File: config.mk
export PLATFORM = asap7
export DESIGN_NAME = instr_fetch
export DESIGN_NICKNAME = d
export VERILOG_FILES = /design/src/rtl/instr_fetch.sv
export SDC_FILE = /design/constraint.sdc
export NUM_CORES = 1
export LEC_CHECK = 0
export BUFFER_PORTS_ARGS = -buffer_cell BUFx2_ASAP7_75t_R
export CAP_MARGIN = 15
export CELL_PAD_IN_SITES_DETAIL_PLACEMENT = 1
export CELL_PAD_IN_SITES_GLOBAL_PLACEMENT = 2
export CORE_ASPECT_RATIO = 0.8
export CORE_MARGIN = 1.5
export CORE_UTILIZATION = 41
export CORNER = TC
export DETAILED_ROUTE_END_ITERATION = 8
export PLACE_DENSITY_LB_ADDON = 0.1
export SLEW_MARGIN = 30
export SYNTH_ARGS = -nofsm -noshare
export SYNTH_HDL_FRONTEND = slang
export SYNTH_SLANG_ARGS = --single-unit
File: constraint.sdc
# times in ps, capacitances in fF
create_clock -name clk_87 -period 1510 [get_ports clk_87]
set_input_delay 151 -clock clk_87 [delete_from_list [all_inputs] [get_ports clk_87]]
set_output_delay 151 -clock clk_87 [all_outputs]
set_load 2 [all_outputs]
File: src/rtl/instr_fetch.sv
// MIPS instruction-fetch stage: owns the PC, drives a single-outstanding req/ack
// instruction port and loads the IF/ID register {instr, PC+4}.
module instr_fetch #(
    parameter int ADDR_WIDTH  = 32,
    parameter int INSTR_WIDTH = 32,
    parameter logic [ADDR_WIDTH-1:0] RESET_PC = '0
) (
    input  logic                   clk_87,
    input  logic                   rst_87,
    output logic                   imem_req_87,
    output logic [ADDR_WIDTH-1:0]  imem_addr_87,
    input  logic                   imem_ack_87,
    input  logic [INSTR_WIDTH-1:0] imem_data_87,
    output logic [INSTR_WIDTH-1:0] instr_87,
    output logic [ADDR_WIDTH-1:0]  pc_out_87,
    input  logic                   stall_87,
    input  logic                   branch_flag_87,
    input  logic                   jump_flag_87,
    input  logic [ADDR_WIDTH-1:0]  target_pc_87,
    input  logic                   halt_87,
    output logic [31:0]            fetch_count_87
);

    typedef enum logic [2:0] {
        S_IDLE,
        S_FETCH,
        S_HOLD,
        S_DRAIN,
        S_HALTED
    } state_t;

    state_t                 state_q;
    logic [ADDR_WIDTH-1:0]  pc_q;
    logic [ADDR_WIDTH-1:0]  tgt_pend_q;
    logic [INSTR_WIDTH-1:0] hold_buf_q;
    logic                   halt_pend_q;
    logic                   req_q;
    logic [INSTR_WIDTH-1:0] instr_q;
    logic [ADDR_WIDTH-1:0]  pc_out_q;
    logic [31:0]            fetch_count_q;

    logic                   redirect_d;
    logic [ADDR_WIDTH-1:0]  pc_inc_d;

    assign redirect_d = branch_flag_87 | jump_flag_87;
    assign pc_inc_d   = pc_q + ADDR_WIDTH'(4);

    // The PC register doubles as the fetch address; it only moves on an ack or
    // when no request is outstanding, so the address stays stable until ack.
    assign imem_req_87    = req_q;
    assign imem_addr_87   = pc_q;
    assign instr_87       = instr_q;
    assign pc_out_87      = pc_out_q;
    assign fetch_count_87 = fetch_count_q;

    always_ff @(posedge clk_87 or posedge rst_87) begin
        if (rst_87) begin
            state_q       <= S_IDLE;
            pc_q          <= RESET_PC;
            tgt_pend_q    <= '0;
            hold_buf_q    <= '0;
            halt_pend_q   <= 1'b0;
            req_q         <= 1'b0;
            instr_q       <= '0;
            pc_out_q      <= '0;
            fetch_count_q <= '0;
        end else begin
            case (state_q)
                S_IDLE: begin
                    state_q <= S_FETCH;
                    req_q   <= 1'b1;
                end

                S_FETCH: begin
                    if (halt_87) begin
                        instr_q  <= '0;
                        pc_out_q <= '0;
                        if (imem_ack_87) begin
                            state_q <= S_HALTED;
                            req_q   <= 1'b0;
                        end else begin
                            halt_pend_q <= 1'b1;
                            state_q     <= S_DRAIN;
                        end
                    end else if (redirect_d) begin
                        instr_q  <= '0;
                        pc_out_q <= '0;
                        if (imem_ack_87) begin
                            pc_q <= target_pc_87;
                        end else begin
                            tgt_pend_q <= target_pc_87;
                            state_q    <= S_DRAIN;
                        end
                    end else if (stall_87) begin
                        if (imem_ack_87) begin
                            hold_buf_q <= imem_data_87;
                            req_q      <= 1'b0;
                            state_q    <= S_HOLD;
                        end
                    end else if (imem_ack_87) begin
                        instr_q       <= imem_data_87;
                        pc_out_q      <= pc_inc_d;
                        pc_q          <= pc_inc_d;
                        fetch_count_q <= fetch_count_q + 32'd1;
                    end else begin
                        instr_q  <= '0;
                        pc_out_q <= '0;
                    end
                end

                S_HOLD: begin
                    if (halt_87) begin
                        instr_q  <= '0;
                        pc_out_q <= '0;
                        state_q  <= S_HALTED;
                    end else if (redirect_d) begin
                        instr_q  <= '0;
                        pc_out_q <= '0;
                        pc_q     <= target_pc_87;
                        req_q    <= 1'b1;
                        state_q  <= S_FETCH;
                    end else if (!stall_87) begin
                        instr_q       <= hold_buf_q;
                        pc_out_q      <= pc_inc_d;
                        pc_q          <= pc_inc_d;
                        fetch_count_q <= fetch_count_q + 32'd1;
                        req_q         <= 1'b1;
                        state_q       <= S_FETCH;
                    end
                end

                S_DRAIN: begin
                    instr_q  <= '0;
                    pc_out_q <= '0;
                    // Halt or redirect arriving in the ack cycle still takes effect.
                    if (imem_ack_87) begin
                        if (halt_pend_q || halt_87) begin
                            req_q   <= 1'b0;
                            state_q <= S_HALTED;
                        end else begin
                            pc_q    <= redirect_d ? target_pc_87 : tgt_pend_q;
                            state_q <= S_FETCH;
                        end
                    end else begin
                        if (halt_87)    halt_pend_q <= 1'b1;
                        if (redirect_d) tgt_pend_q  <= target_pc_87;
                    end
                end

                S_HALTED: begin
                    req_q    <= 1'b0;
                    instr_q  <= '0;
                    pc_out_q <= '0;
                end

                default: begin
                    state_q <= S_IDLE;
                    req_q   <= 1'b0;
                end
            endcase
        end
    end

endmodule

File: asap7_excerpts/config.mk
# Excerpt of asap7/config.mk
# A value set with ?= is a default, which the design's own settings replace.
export DONT_USE_CELLS          = *x1p*_ASAP7* *xp*_ASAP7*
export DONT_USE_CELLS          += SDF* ICG*
export PLACE_DENSITY ?= 0.60
export MIN_ROUTING_LAYER       ?= M2
export MIN_CLK_ROUTING_LAYER   ?= M4
export MAX_ROUTING_LAYER       ?= M7
File: asap7_excerpts/tech.lef
# Excerpt of asap7/lef/asap7_tech_1x_201209.lef
LAYER M2
  TYPE ROUTING ;
  DIRECTION HORIZONTAL ;
  WIDTH 0.018 ;
  PITCH 0.045 0.036 ;
END M2
LAYER M3
  TYPE ROUTING ;
  DIRECTION VERTICAL ;
  PITCH 0.036 ;
  WIDTH 0.018 ;
END M3
LAYER M4
  TYPE ROUTING ;
  DIRECTION HORIZONTAL ;
  PITCH 0.048 ;
  WIDTH 0.024 ;
END M4
LAYER M5
  TYPE ROUTING ;
  DIRECTION VERTICAL ;
  PITCH 0.048 ;
  WIDTH 0.024 ;
END M5
LAYER M6
  TYPE ROUTING ;
  DIRECTION HORIZONTAL ;
  PITCH 0.064 ;
  WIDTH 0.032 ;
END M6
LAYER M7
  TYPE ROUTING ;
  DIRECTION VERTICAL ;
  PITCH 0.064 ;
  WIDTH 0.032 ;
  TYPE ROUTING ;
  DIRECTION VERTICAL ;
END M7
# Excerpt of asap7/lef/asap7sc7p5t_28_R_1x_220121a.lef
SITE asap7sc7p5t
  CLASS CORE ;
  SIZE 0.054 BY 0.270 ;
END asap7sc7p5t
File: asap7_excerpts/setRC.tcl
# Excerpt of asap7/setRC.tcl
# kohm/um and fF/um, for estimates until the routed wires are extracted.
set_layer_rc -layer M2 -resistance 4.62311E-02 -capacitance 1.84542E-01
set_layer_rc -layer M3 -resistance 3.63251E-02 -capacitance 1.53955E-01
set_layer_rc -layer M4 -resistance 2.03083E-02 -capacitance 1.89434E-01
set_layer_rc -layer M5 -resistance 1.93005E-02 -capacitance 1.71593E-01
set_layer_rc -layer M6 -resistance 1.18619E-02 -capacitance 1.76146E-01
set_layer_rc -layer M7 -resistance 1.25311E-02 -capacitance 1.47030E-01
set_wire_rc -signal -resistance 3.23151E-02 -capacitance 1.73323E-01
set_wire_rc -clock -resistance 5.13971E-02 -capacitance 1.44549E-01
File: asap7_excerpts/cells.lib
/* Parts of the Liberty data used for synthesis and timing (excerpt, values as in the source). It
   holds, for a selection of cell families, the type with the most total area after synthesis (run
   1). It also covers part of the worst setup path after layout (run 1). Some of that path's arcs
   have their delay table, with only the index points near the path's slews and loads. Where several
   tables fit an arc's edges, the slowest sets its delay; tables that set no delay on this path are
   left out. The other tables are samples, cut to their first index points. Units and nominal
   conditions, the same in each file, are given once. Other cells, attributes and tables are
   omitted. */
/* asap7/lib/NLDM/asap7sc7p5t_AO_RVT_TT_nldm_211120.lib.gz */
library (asap7sc7p5t_AO_RVT_TT_nldm_211120) {
  delay_model : table_lookup;
  capacitive_load_unit (1,ff);
  leakage_power_unit : "1pW";
  time_unit : "1ps";
  voltage_unit : "1V";
  nom_temperature : 25;
  nom_voltage : 0.7;
  operating_conditions (PVT_0P7V_25C) {
    process : 1;
    temperature : 25;
    voltage : 0.7;
  }
  lu_table_template (delay_template_7x7_x1) {
    variable_1 : input_net_transition;
    variable_2 : total_output_net_capacitance;
  }
  cell (AO21x1_ASAP7_75t_R) {
    area : 0.08748;
    leakage_power () {
      value : 121.333;
    }
    pin (Y) {
      direction : output;
      function : "(A1 * A2) + (B)";
    }
    pin (A1) {
      direction : input;
      capacitance : 0.556025;
      rise_capacitance : 0.556025;
      fall_capacitance : 0.547479;
    }
    pin (A2) {
      direction : input;
      capacitance : 0.57002;
      rise_capacitance : 0.57002;
      fall_capacitance : 0.56961;
    }
    pin (B) {
      direction : input;
      capacitance : 0.570737;
      rise_capacitance : 0.56451;
      fall_capacitance : 0.570737;
    }
  }
  cell (AO32x1_ASAP7_75t_R) {
    area : 0.11664;
    pin (Y) {
      direction : output;
      function : "(A1 * A2 * A3) + (B1 * B2)";
      timing () {
        related_pin : "B1";
        timing_sense : positive_unate;
        timing_type : combinational;
        when : "(A1 * A2 * !A3 * B2)";
        cell_rise (delay_template_7x7_x1) {
          index_1 ("80, 160, 320");
          index_2 ("0.72, 1.44");
          values ( \
            "40.7469, 44.8893", \
            "51.1374, 55.6037", \
            "64.6468, 69.7932" \
          );
        }
      }
    }
    pin (A1) {
      direction : input;
      capacitance : 0.502399;
      rise_capacitance : 0.498511;
      fall_capacitance : 0.502399;
    }
    pin (A2) {
      direction : input;
      capacitance : 0.416872;
      rise_capacitance : 0.416872;
      fall_capacitance : 0.413182;
    }
    pin (A3) {
      direction : input;
      capacitance : 0.465327;
      rise_capacitance : 0.465327;
      fall_capacitance : 0.461051;
    }
    pin (B1) {
      direction : input;
      capacitance : 0.443051;
      rise_capacitance : 0.443051;
      fall_capacitance : 0.443037;
    }
    pin (B2) {
      direction : input;
      capacitance : 0.401133;
      rise_capacitance : 0.401133;
      fall_capacitance : 0.395474;
    }
  }
}
/* asap7/lib/NLDM/asap7sc7p5t_INVBUF_RVT_TT_nldm_220122.lib.gz */
library (asap7sc7p5t_INVBUF_RVT_TT_nldm_211120) {
  lu_table_template (delay_template_7x7_x1) {
    variable_1 : input_net_transition;
    variable_2 : total_output_net_capacitance;
  }
  cell (BUFx2_ASAP7_75t_R) {
    area : 0.0729;
    pin (Y) {
      direction : output;
      function : "A";
      timing () {
        related_pin : "A";
        timing_sense : positive_unate;
        timing_type : combinational;
        cell_fall (delay_template_7x7_x1) {
          index_1 ("5, 10");
          index_2 ("1.44, 2.88");
          values ( \
            "18.469, 21.5177", \
            "20.1543, 23.2247" \
          );
        }
      }
    }
    pin (A) {
      direction : input;
      capacitance : 0.534279;
      rise_capacitance : 0.534279;
      fall_capacitance : 0.53423;
    }
  }
  cell (INVx1_ASAP7_75t_R) {
    area : 0.04374;
    leakage_power () {
      value : 51.1588;
    }
    pin (Y) {
      direction : output;
      function : "!A";
    }
    pin (A) {
      direction : input;
      capacitance : 0.619928;
      rise_capacitance : 0.619928;
      fall_capacitance : 0.619647;
    }
  }
}
/* asap7/lib/NLDM/asap7sc7p5t_SEQ_RVT_TT_nldm_220123.lib */
library (asap7sc7p5t_SEQ_RVT_TT_nldm_220123) {
  power_lut_template (passive_power_template_7x1) {
    variable_1 : input_transition_time;
  }
  cell (DFFASRHQNx1_ASAP7_75t_R) {
    area : 0.37908;
    leakage_power () {
      value : 288.555;
    }
    pin (QN) {
      direction : output;
      function : "IQN";
    }
    pin (CLK) {
      direction : input;
      capacitance : 0.462899;
      rise_capacitance : 0.462899;
      fall_capacitance : 0.461096;
      internal_power () {
        when : "(!D * !RESETN * !SETN * !QN)";
        rise_power (passive_power_template_7x1) {
          index_1 ("5, 10");
          values ( \
            "0.267014, 0.264108" \
          );
        }
      }
    }
    pin (D) {
      direction : input;
      capacitance : 0.561679;
      rise_capacitance : 0.561679;
      fall_capacitance : 0.558755;
    }
    pin (RESETN) {
      direction : input;
      capacitance : 0.73979;
      rise_capacitance : 0.73979;
      fall_capacitance : 0.737324;
    }
    pin (SETN) {
      direction : input;
      capacitance : 1.07945;
      rise_capacitance : 1.07724;
      fall_capacitance : 1.07945;
    }
    ff (IQN,IQNN) {
      clear : "!SETN";
      clocked_on : "CLK";
      next_state : "!D";
      preset : "!RESETN";
    }
  }
}
/* asap7/lib/NLDM/asap7sc7p5t_SIMPLE_RVT_TT_nldm_211120.lib.gz */
library (asap7sc7p5t_SIMPLE_RVT_TT_nldm_211120) {
  lu_table_template (delay_template_7x7_x1) {
    variable_1 : input_net_transition;
    variable_2 : total_output_net_capacitance;
  }
  cell (AND4x1_ASAP7_75t_R) {
    area : 0.10206;
    pin (Y) {
      direction : output;
      function : "(A * B * C * D)";
      timing () {
        related_pin : "C";
        timing_sense : positive_unate;
        timing_type : combinational;
        cell_rise (delay_template_7x7_x1) {
          index_1 ("80, 160");
          index_2 ("5.76, 11.52, 23.04");
          values ( \
            "64.4859, 87.8195, 133.384", \
            "72.8485, 96.2897, 142.225" \
          );
        }
      }
    }
    pin (A) {
      direction : input;
      capacitance : 0.59462;
      rise_capacitance : 0.593463;
      fall_capacitance : 0.59462;
    }
    pin (B) {
      direction : input;
      capacitance : 0.552521;
      rise_capacitance : 0.552521;
      fall_capacitance : 0.541169;
    }
    pin (C) {
      direction : input;
      capacitance : 0.549304;
      rise_capacitance : 0.549304;
      fall_capacitance : 0.53609;
    }
    pin (D) {
      direction : input;
      capacitance : 0.567779;
      rise_capacitance : 0.567779;
      fall_capacitance : 0.554802;
    }
  }
  cell (NOR2x1_ASAP7_75t_R) {
    area : 0.08748;
    pin (Y) {
      direction : output;
      function : "(!A * !B)";
      timing () {
        related_pin : "A";
        timing_sense : negative_unate;
        timing_type : combinational;
        cell_rise (delay_template_7x7_x1) {
          index_1 ("10, 20");
          index_2 ("0.72, 1.44, 2.88");
          values ( \
            "11.0345, 13.9278, 19.6124", \
            "13.4771, 16.6966, 22.4117" \
          );
        }
      }
    }
    pin (A) {
      direction : input;
      capacitance : 1.00136;
      rise_capacitance : 0.963743;
      fall_capacitance : 1.00136;
    }
    pin (B) {
      direction : input;
      capacitance : 1.01718;
      rise_capacitance : 1.01718;
      fall_capacitance : 1.01471;
    }
  }
  cell (XNOR2x2_ASAP7_75t_R) {
    area : 0.16038;
    leakage_power () {
      value : 236.537;
    }
    pin (Y) {
      direction : output;
      function : "(A * B) + (!A * !B)";
    }
    pin (A) {
      direction : input;
      capacitance : 0.972655;
      rise_capacitance : 0.968393;
      fall_capacitance : 0.972655;
    }
    pin (B) {
      direction : input;
      capacitance : 0.940348;
      rise_capacitance : 0.940348;
      fall_capacitance : 0.83577;
    }
  }
}
======== The excerpt's cells in the synthesized netlist (run 1) ========
cells by type
  cell              number  area of all instances (µm²)
  DFFASRHQNx1       197     74.679
  AO21x1            121     10.585
  INVx1             184     8.048
  XNOR2x2           42      6.736
  AO32x1            57      6.648
  BUFx2             66      4.811
  NOR2x1            51      4.461
  AND4x1            7       0.714
  other types (29)  326     34.176
  total             1051    150.859

======== Slew, load and delay along the final worst setup path (run 1) ========
Loads are pin plus wire capacitance. Wire resistance can move a delay away from a plain table lookup.
start of the path
  path kind ............................... input port to flip-flop
  arrival at the input port ............... 151.0 ps
arcs
  cell    arc      edges         input wire delay (ps)  slew at the input (ps)  load (fF)  arc delay (ps)
  BUFx2   A -> Y   fall -> fall  0.1                    0.2                     2.25       18.5
  NOR2x1  A -> Y   fall -> rise  0.2                    12.5                    0.69       11.5
  BUFx3   A -> Y   rise -> rise  0.1                    11.9                    31.28      48.2
  AND4x1  C -> Y   rise -> rise  7.8                    109.7                   8.20       76.6
  BUFx3   A -> Y   rise -> rise  0.7                    83.3                    27.93      57.2
  AO21x2  A2 -> Y  rise -> rise  18.9                   111.9                   42.62      121.8
  AO32x1  B1 -> Y  rise -> rise  5.4                    205.6                   0.76       55.2
at the end point
  arrival ................................. 573.3 ps
  data required time ...................... 1560.3 ps
  path slack .............................. 987.0 ps

==> impl_metrics.env, run 1 <==
export IMPL_nets=1490
export IMPL_grtUsagem4_pct=3.91
export IMPL_grt_pass1_vias=10700
export IMPL_use_m2_pct=23.6
export IMPL_vias_per_cell=7.43
export IMPL_dpl_hpwl_um=2840
export IMPL_postSynthAreaPerCell_sq_um=0.144
export IMPL_multiInputGateArea_sq_um=63.0
export IMPL_core_sq_um=364
export IMPL_worstPathMaxFanout=55
export IMPL_clk_pin_slew_ps=15
export IMPL_path_class="in2reg"
export IMPL_postSynth_asyncResetShare_pct=100
export IMPL_yosys_cell_count_top_type="DFFASRHQNx1"
export IMPL_start_util_pct=41.5
export IMPL_worstPathArrival_ps=573
export IMPL_status="complete, no violations"
export IMPL_synth_seq_cells=197
export IMPL_clkPwrFrac_pct=23.8
export IMPL_crit_buf_inv=3
export IMPL_max_freq_ghz=1.91
export IMPL_routed_wirelength_um=4060
export IMPL_netlist_area_leader_share_pct=49.5
export IMPL_ys_seq_area_share_pct=49.5
export IMPL_netlist_area_sq_um=151
export IMPL_dp_cells=1522
export IMPL_synth_cell_type_count=37
export IMPL_yosysTopAreaCell="DFFASRHQNx1"
export IMPL_cts_tree="built"
export IMPL_dr_pass1_iters=4
export IMPL_internal_power_uw=396
export IMPL_die_w_um=24.4
export IMPL_slowest_stage="AO21x2"
export IMPL_max_stage_delay_ps=122
export IMPL_cp_common_cell="BUFx3"
export IMPL_use_m3_pct=19.1
export IMPL_drive_gt1_share_pct=28.6
export IMPL_antenna_cells=0
export IMPL_hold_viol_final=0
export IMPL_grt_max_degree=74
export IMPL_clock_path_buffers=2
export IMPL_drtAntennaViolNets=0
export IMPL_cts_buffers=17
export IMPL_whs_ps=56.5
export IMPL_ios=200
export IMPL_regArea_sq_um=74.7
export IMPL_cts_root_buf="BUFx8"
export IMPL_overflow=0
export IMPL_area_growth_pct=21.2
export IMPL_drt_iter0_drc=217
export IMPL_post_cts_setup_buffers=0
export IMPL_syn_inst=1051
export IMPL_setup_viol=0
export IMPL_power_density_nw_per_um2=3530
export IMPL_fin_crit_sh_pct=34.6
export IMPL_grt_pass1_wl_um=6150
export IMPL_cp_cell_sequence="BUFx2, NOR2x1, BUFx3, AND4x1, BUFx3, AO21x2, AO32x1"
export IMPL_hp_class="reg2reg"
export IMPL_cp_end_kind="flop"
export IMPL_fin_crit_ps=523
export IMPL_post_layout_total_power_uw=646
export IMPL_seqPwrFrac_pct=34.3
export IMPL_finalSetupTns_ps=0
export IMPL_cts_repair_resized=0
export IMPL_grt_busiest_layer="M2"
export IMPL_grtUsageTotal_pct=9.90
export IMPL_yosysWarningCount=1
export IMPL_cts_hold_buf=0
export IMPL_vias=11500
export IMPL_ys_flop_type="DFFASRHQNx1"
export IMPL_nFillCells=2481
export IMPL_drc_errors=0
export IMPL_slew_violations=0
export IMPL_dieArea_sq_um=493
export IMPL_finish_utilization_pct=50.3
export IMPL_irDropWorstVdd_mv=1.37
export IMPL_synth_area_top_cells="DFFASRHQNx1 (50%), AO21x1 (7.0%), INVx1 (5.3%), XNOR2x2 (4.5%), AO32x1 (4.4%)"
export IMPL_worst_pin_slew_ps=239
export IMPL_start_kind="input port"
export IMPL_yosys_top_cells_count="DFFASRHQNx1 (197), INVx1 (184), AO21x1 (121), BUFx2 (66), AO32x1 (57)"
export IMPL_clkLatencyLatePin_ps=84
export IMPL_rsz0062_at_grt="false"
export IMPL_die_height_um=20.2
export IMPL_max_slew_margin_rel_pct=25.3
export IMPL_power_switching_uw=250
export IMPL_stdcell_count=1555
export IMPL_maxCapViolCount=0
export IMPL_power_leakage_uw=0.132
export IMPL_wl_per_cell_um=2.61
export IMPL_place_congestion=0.546
export IMPL_crit_family="compound AO/OA/AOI/OAI gates"
export IMPL_netSwitchingFraction_pct=38.7
export IMPL_fin_worst_skew_ps=10.8
export IMPL_placement_io_buffers=199
export IMPL_fp_row_count=63
export IMPL_cts_sinks=197
export IMPL_comb_power_share_pct=41.9
export IMPL_cp_required_ps=1560
export IMPL_h_tree_depth=4
[power by group through the flow]
stage	registers [uW]	clock network (uW)	logic (uW)
final	222	153	270
after global routing	224	159	285
after CTS	222	155	270
after detailed placement	224	0	269
after global placement	224	0	263
after floorplan	217	0	223
[worst paths after layout]
kind	startpoint	end	slack [ps]	cells past startpoint
worst max register to register	state_q[1]$_DFFE_PP0P_	pc_out_87[2]$_DFFE_PP0P_	1014	5
max in group asynchronous	rst_87	hold_buf_q[11]$_DFFE_PP0P_	1218	5
min in group asynchronous	rst_87	fetch_count_87[12]$_DFFE_PP0P_	108	2
worst max-delay path	branch_flag_87	pc_out_87[2]$_DFFE_PP0P_	987	7
worst min-delay path	pc_out_87[29]$_DFFE_PP0P_	pc_out_87[29]$_DFFE_PP0P_	57	1
worst min register to register	pc_out_87[29]$_DFFE_PP0P_	pc_out_87[29]$_DFFE_PP0P_	57	1
[flip-flops by register name (all words and copies together), names as in the netlist]
register / flops
fetch_count_87: 32
hold_buf_q: 32
imem_addr_87: 32
instr_87: 32
pc_out_87: 32
tgt_pend_q: 32
state_q: 3
halt_pend_q: 1
imem_req_87: 1
[cell type report]
type	count	share of cell area, %
Sequential cell	197	40.8
Multi-Input combinational cell	599	34.4
Timing Repair Buffer	222	9.77
Tie cell	197	4.71
Inverter	185	4.46
Clock buffer	23	3.52
Tap cell	126	2.01
Clock inverter	6	0.271
[layout by cell type (no fill, tap or decap), types with 7 or more instances in the layout]
master and count:
BUFx6f 7, BUFx2 199, OA211x2 18, OR5x1 7, OA21x2 54, NOR2x1 51
AND2x2 14, OAI21x1 13, BUFx3 12, OR4x1 20, AO21x1 120, OR3x1 43
TIEHIx1 197, AND3x1 42, OAI22x1 12, AO32x1 57, INVx1 183, BUFx16f 20
AND4x1 7, AOI22x1 7, NAND2x1 30, XNOR2x2 42, AOI21x1 9, AO221x1 14
DFFASRHQNx1 197, OR2x2 17
[kinds of logic after synthesis]
family	after synthesis	share of synthesized area, %
buf+inv	254	8.74
simple gates	234	14.1
other cells	1	0.0290
xor+xnor	45	4.80
flops	197	49.5
compound gates	320	22.8
[stage by stage]
step,setup WS [ps],instance area (sq um)
finish,987,183
floorplan,819,159
global route,978,183
CTS,998,182
global placement,920,174
detailed placement,913,175
[layer usage]
metal  part of all wire, %  up-vias  routed length [um]
M1                       -     4123                   -
M2                      40     6588                1620
M3                      47      687                1890
M4                      10      146                 414
M5                     3.0        2                 123
M6                    0.17        0                   7
M7                       0        -                   0
No activity file was read; power rests on OpenSTA's default activity.
==> run 2: changes to the inputs <==
CORE_UTILIZATION = 38   (was 41)
clock period = 535 ps   (was 1510 ps; I/O delays follow)
==> run 2 against run 1 <==
  * Wire length increased by 1.5%
  * Power increased to 2.8 times the previous value
  * Global-route usage decreased by 0.52 points
  * Via count increased by 2.9%
  * Clock power increased to 2.9 times the previous value
  * Design area increased by 2.3%
  * Sequential power increased to 2.8 times the previous value
  * Critical path depth decreased by 1
==> impl_metrics.env, run 2 (synthesized netlist as in run 1, its figures left out) <==
export IMPL_drive_gt1_share_pct=31.7
export IMPL_power_leakage_uw=0.134
export IMPL_holdPathStages=3
export IMPL_start_util_pct=38.6
export IMPL_regToRegSetupSlack_ps=97
export IMPL_worstPathMaxFanout=16
export IMPL_drc_errors=0
export IMPL_grt_busiest_layer="M2"
export IMPL_routed_wirelength_um=4120
export IMPL_hold_viol_final=0
export IMPL_irDropWorstVdd_mv=3.68
export IMPL_ios=200
export IMPL_clk_pin_slew_ps=14
export IMPL_layout_commonest_cell="BUFx2"
export IMPL_hp_class="in2reg"
export IMPL_use_m3_pct=17.9
export IMPL_max_freq_ghz=2.28
export IMPL_placement_io_buffers=199
export IMPL_nFillCells=2627
export IMPL_start_kind="flop"
export IMPL_cts_buffers=17
export IMPL_reg2reg_depth=6
export IMPL_seqPwrFrac_pct=34.0
export IMPL_grt_pass1_wl_um=6200
export IMPL_clock_path_buffers=2
export IMPL_status="complete, no violations"
export IMPL_cts_sinks=197
export IMPL_grtUsagem4_pct=2.54
export IMPL_dieArea_sq_um=526
export IMPL_use_m2_pct=23.0
export IMPL_fin_area_sq_um=187
export IMPL_die_height_um=20.8
export IMPL_rsz0062_at_grt="false"
export IMPL_fin_crit_sh_pct=81.9
export IMPL_max_slew_margin_rel_pct=45.7
export IMPL_grt_max_degree=91
export IMPL_power_density_nw_per_um2=9820
export IMPL_area_growth_pct=24.0
export IMPL_maxCapViolCount=0
export IMPL_post_layout_total_power_uw=1840
export IMPL_slew_violations=0
export IMPL_vias=11900
export IMPL_vias_per_cell=7.32
export IMPL_clkPwrFrac_pct=24.1
export IMPL_whs_ps=13.0
export IMPL_die_w_um=25.3
export IMPL_cp_end_kind="flop"
export IMPL_cp_required_ps=594
export IMPL_worstPathArrival_ps=497
export IMPL_worst_pin_slew_ps=174
export IMPL_overflow=0
export IMPL_core_sq_um=390
export IMPL_drtAntennaViolNets=0
export IMPL_grtUsageTotal_pct=9.38
export IMPL_place_congestion=0.563
export IMPL_internal_power_uw=1130
export IMPL_netSwitchingFraction_pct=38.7
export IMPL_comb_power_share_pct=41.8
export IMPL_path_class="reg2reg"
export IMPL_antenna_cells=0
export IMPL_nets=1552
export IMPL_clkLatencyLatePin_ps=82
export IMPL_post_dp_cell_area_sq_um=174
export IMPL_grt_pass1_vias=11000
export IMPL_wl_per_cell_um=2.54
export IMPL_h_tree_depth=4
export IMPL_setup_viol=0
export IMPL_dpl_hpwl_um=2850
export IMPL_fin_worst_skew_ps=7.28
export IMPL_cts_tree="built"
export IMPL_fin_crit_ps=438
export IMPL_cts_root_buf="BUFx8"
export IMPL_dr_pass1_iters=4
export IMPL_fp_row_count=65
export IMPL_power_switching_uw=711
export IMPL_drt_iter0_drc=294
export IMPL_mostFrequentLayoutCells="BUFx2 (268), DFFASRHQNx1 (197), TIEHIx1 (197), INVx1 (183), AO21x1 (120)"
export IMPL_finalSetupTns_ps=0
-- run 2: metal layers --
layer / part of all wire [%] / wire, um
M2: 43 / 1750
M3: 46 / 1900
M4: 7.6 / 311
M5: 3.7 / 152
M6: 0 / 0
M7: 0 / 0
-- run 2: final timing paths --
check                                           from                        endpoint
min in group asynchronous                     rst_87      hold_buf_q[26]$_DFFE_PP0P_
setup reg to reg              state_q[1]$_DFFE_PP0P_  fetch_count_87[31]$_DFFE_PP0P_
max in group asynchronous                     rst_87     imem_addr_87[3]$_DFFE_PP0P_
hold / removal                      target_pc_87[19]      tgt_pend_q[19]$_DFFE_PP0P_
hold reg to reg            pc_out_87[22]$_DFFE_PP0P_       pc_out_87[22]$_DFFE_PP0P_
setup / recovery              state_q[1]$_DFFE_PP0P_  fetch_count_87[31]$_DFFE_PP0P_
-- run 2: cell type report --
type	instances	area, sq um	area share, %
inverters	185	8.16	4.36
well taps	130	3.79	2.03
tie cells	197	8.62	4.61
clock buffers	26	6.77	3.62
multi-input cells	599	63.0	33.7
flip-flops and latches	197	74.7	39.9
repair buffers	284	21.7	11.6
clock inverters	5	0.423	0.226
-- run 2: power by group through the flow --
stage	registers (uW)	clock network (uW)	logic, uW
2_1_floorplan	611	0	629
3_3_place_gp	631	0	757
3_5_place_dp	633	0	761
4_1_cts	626	449	772
5_1_grt	633	462	811
6_report	626	443	769
-- run 2: timing repair --
action                                 in CTS  in global routing
hold buffers                               65                  2
gates resized for setup                     0                  0
setup buffers                               0                  0
endpoints found under the hold margin      66                 22
-- run 2: stage by stage --
stage / setup slack [ps] / util [%] / instances
final: 96.8 / 47.9 / 1623
after global placement: 104 / 44.7 / 1523
after global routing: 82.5 / 47.9 / 1623
after floorplan: 180 / - / 1247
after detailed placement: 97.4 / 44.7 / 1523
after CTS: 98.6 / 47.7 / 1619
-- run 2: critical path, cell delays in order, from the launching register on --
cell,delay (ps)
DFFASRHQNx1,95
XOR2x2,50
AND4x1,89
NAND2x2,40
OR3x1,53
OR5x1,53
XNOR2x2,30
==> run 3: changes to the inputs <==
CORE_UTILIZATION = 34   (was 38)
clock period = 400 ps   (was 535 ps; I/O delays follow)
==> run 3 against run 2 <==
  * Flip-flop and latch count unchanged
  * Clock skew increased by 0.54 ps
  * Worst setup slack lost 82 ps
  * Sequential power grew 31%
  * Non-clock buffer count is 85 higher
  * Hold slack worse by 8.8 ps
  * Combinational power is 46% higher
  * Power up 36%
  * Final cell count grew 5.8%
  * Clock power grew 29%
  * First-iteration DRC count grew 22%
  * Sequential share of layout area down 1.4 points
  * Critical endpoint is now pc_out_87[22]$_DFFE_PP0P_
  * Highest routed layer is now M6
==> impl_metrics.env, run 3 (synthesized netlist as in run 1, its figures left out) <==
export IMPL_grt_pass1_vias=11500
export IMPL_post_dp_cell_area_sq_um=177
export IMPL_worstPathArrival_ps=457
export IMPL_overflow=0
export IMPL_cp_startpoint="state_q[1]$_DFFE_PP0P_"
export IMPL_antenna_cells=0
export IMPL_clk_pin_slew_ps=15
export IMPL_grtUsageTotal_pct=9.21
export IMPL_worst_pin_slew_ps=149
export IMPL_start_kind="flop"
export IMPL_dieArea_sq_um=580
export IMPL_grt_pass1_wl_um=6690
export IMPL_drc_errors=0
export IMPL_drive_gt1_share_pct=35.5
export IMPL_fin_crit_sh_pct=96.4
export IMPL_internal_power_uw=1500
export IMPL_irDropWorstVdd_mv=3.87
export IMPL_drt_iter0_drc=359
export IMPL_clkLatencyLatePin_ps=82
export IMPL_cts_tree="built"
export IMPL_hold_viol_final=0
export IMPL_vias_per_cell=7.18
export IMPL_cp_end_kind="flop"
export IMPL_power_leakage_uw=0.142
export IMPL_whs_ps=4.13
export IMPL_fp_row_count=69
export IMPL_routed_wl_m4_um=361
export IMPL_wl_per_cell_um=2.61
export IMPL_max_freq_ghz=2.59
export IMPL_die_w_um=26.6
export IMPL_slowest_stage="DFFASRHQNx1"
export IMPL_netSwitchingFraction_pct=40.0
export IMPL_fin_worst_skew_ps=7.81
export IMPL_start_util_pct=34.5
export IMPL_finish_utilization_pct=44.3
export IMPL_seqPwrFrac_pct=32.6
export IMPL_status="complete, no violations"
export IMPL_cp_cell_sequence="XOR2x2, AND4x1, BUFx3, AOI21x1, BUFx4, NAND2x2, OR3x1, OAI21x1"
export IMPL_routed_wirelength_um=4480
export IMPL_drtAntennaViolNets=0
export IMPL_hp_class="in2async"
export IMPL_max_slew_margin_rel_pct=53.3
export IMPL_m2Wirelength_um=1930
export IMPL_dr_pass1_iters=4
export IMPL_dpl_hpwl_um=3020
export IMPL_dr_wl_m3_um=2060
export IMPL_path_class="reg2reg"
export IMPL_slew_violations=0
export IMPL_fin_area_sq_um=194
export IMPL_finalSetupTns_ps=0
export IMPL_placement_io_buffers=199
export IMPL_power_switching_uw=1000
export IMPL_worstPathMaxFanout=42
export IMPL_vias=12300
export IMPL_ios=200
export IMPL_cp_required_ps=472
export IMPL_cts_buffers=17
export IMPL_comb_power_share_pct=44.6
export IMPL_layout_commonest_cell="BUFx2"
export IMPL_top_layer_used="M6"
export IMPL_place_congestion=0.552
export IMPL_nets=1637
export IMPL_setup_viol=0
export IMPL_die_height_um=21.8
export IMPL_clock_path_buffers=2
export IMPL_reg2reg_from="state_q[1]$_DFFE_PP0P_"
export IMPL_core_sq_um=438
export IMPL_rsz0062_at_grt="false"
export IMPL_mostFrequentLayoutCells="BUFx2 (331), DFFASRHQNx1 (197), TIEHIx1 (197), INVx1 (183), AO21x1 (120)"
export IMPL_cts_sinks=197
export IMPL_maxCapViolCount=0
export IMPL_h_tree_depth=4
export IMPL_clkPwrFrac_pct=22.8
export IMPL_max_stage_delay_ps=83
export IMPL_fin_crit_ps=385
export IMPL_grt_max_degree=70
export IMPL_power_density_nw_per_um2=12900
export IMPL_cts_root_buf="BUFx8"
export IMPL_area_growth_pct=28.5
-- run 3: power groups by stage --
stage | clock network, uW | registers [uW] | logic, uW
2_1_floorplan | 0 | 817 | 842
3_3_place_gp | 0 | 826 | 1090
3_5_place_dp | 0 | 828 | 1090
4_1_cts | 578 | 818 | 1120
5_1_grt | 595 | 827 | 1170
6_report | 571 | 818 | 1120
-- run 3: layout make-up --
| cell class | count | area [sq um] |
|---|---|---|
| Clock buffer | 18 | 5.51 |
| Multi-Input combinational cell | 599 | 63.0 |
| Tap cell | 138 | 4.02 |
| Timing Repair Buffer | 369 | 28.5 |
| Inverter | 185 | 8.16 |
| Fill cell | 2875 | 244 |
| Tie cell | 197 | 8.62 |
| Clock inverter | 14 | 1.25 |
| Sequential cell | 197 | 74.7 |
-- run 3: worst paths after layout --
path | endpoint | slack [ps] | cells after the start
max in group asynchronous | pc_out_87[26]$_DFFE_PP0P_ | 233 | 6
worst max register to register | pc_out_87[22]$_DFFE_PP0P_ | 15 | 8
min in group clk_87 | imem_addr_87[6]$_DFFE_PP0P_ | 4 | 4
worst max-delay path | pc_out_87[22]$_DFFE_PP0P_ | 15 | 8
worst min-delay path | instr_87[24]$_DFFE_PP0P_ | 4 | 4
worst min register to register | pc_out_87[29]$_DFFE_PP0P_ | 58 | 1
-- run 3: per-layer routing --
metal | global-route usage (%) | up-vias
M3 | 17.3 | 649
M5 | 2.02 | 6
M2 | 22.7 | 7107
M4 | 3.18 | 144
M6 | 0 | 0
M1 | - | 4421
M7 | 0 | -
-- run 3: what timing repair did --
action | 4_1_cts | 5_1_grt
endpoints found under the hold margin | 118 | 1
hold buffers | 131 | 1
setup buffers | 0 | 0
endpoints found under the setup margin | 1 | 1
gates resized for setup | 1 | 1
-- run 3: critical path, delay by kind of cell (launching register included) --
family	cells	cell delay [ps]
AO/OA/AOI/OAI	2	23
XOR/XNOR	1	46
buffers and inverters	2	97
flip-flops	1	83
AND/OR/NAND/NOR	3	121
-- run 3: metrics by stage --
stage                     power, uW  setup WS [ps]  std cells
final                          2510           14.6       1717
after global routing           2600           5.66       1717
after CTS                      2510           3.17       1715
after detailed placement       1920           4.28       1552
after global placement         1920           9.82       1552
after floorplan                1660           44.6       1247
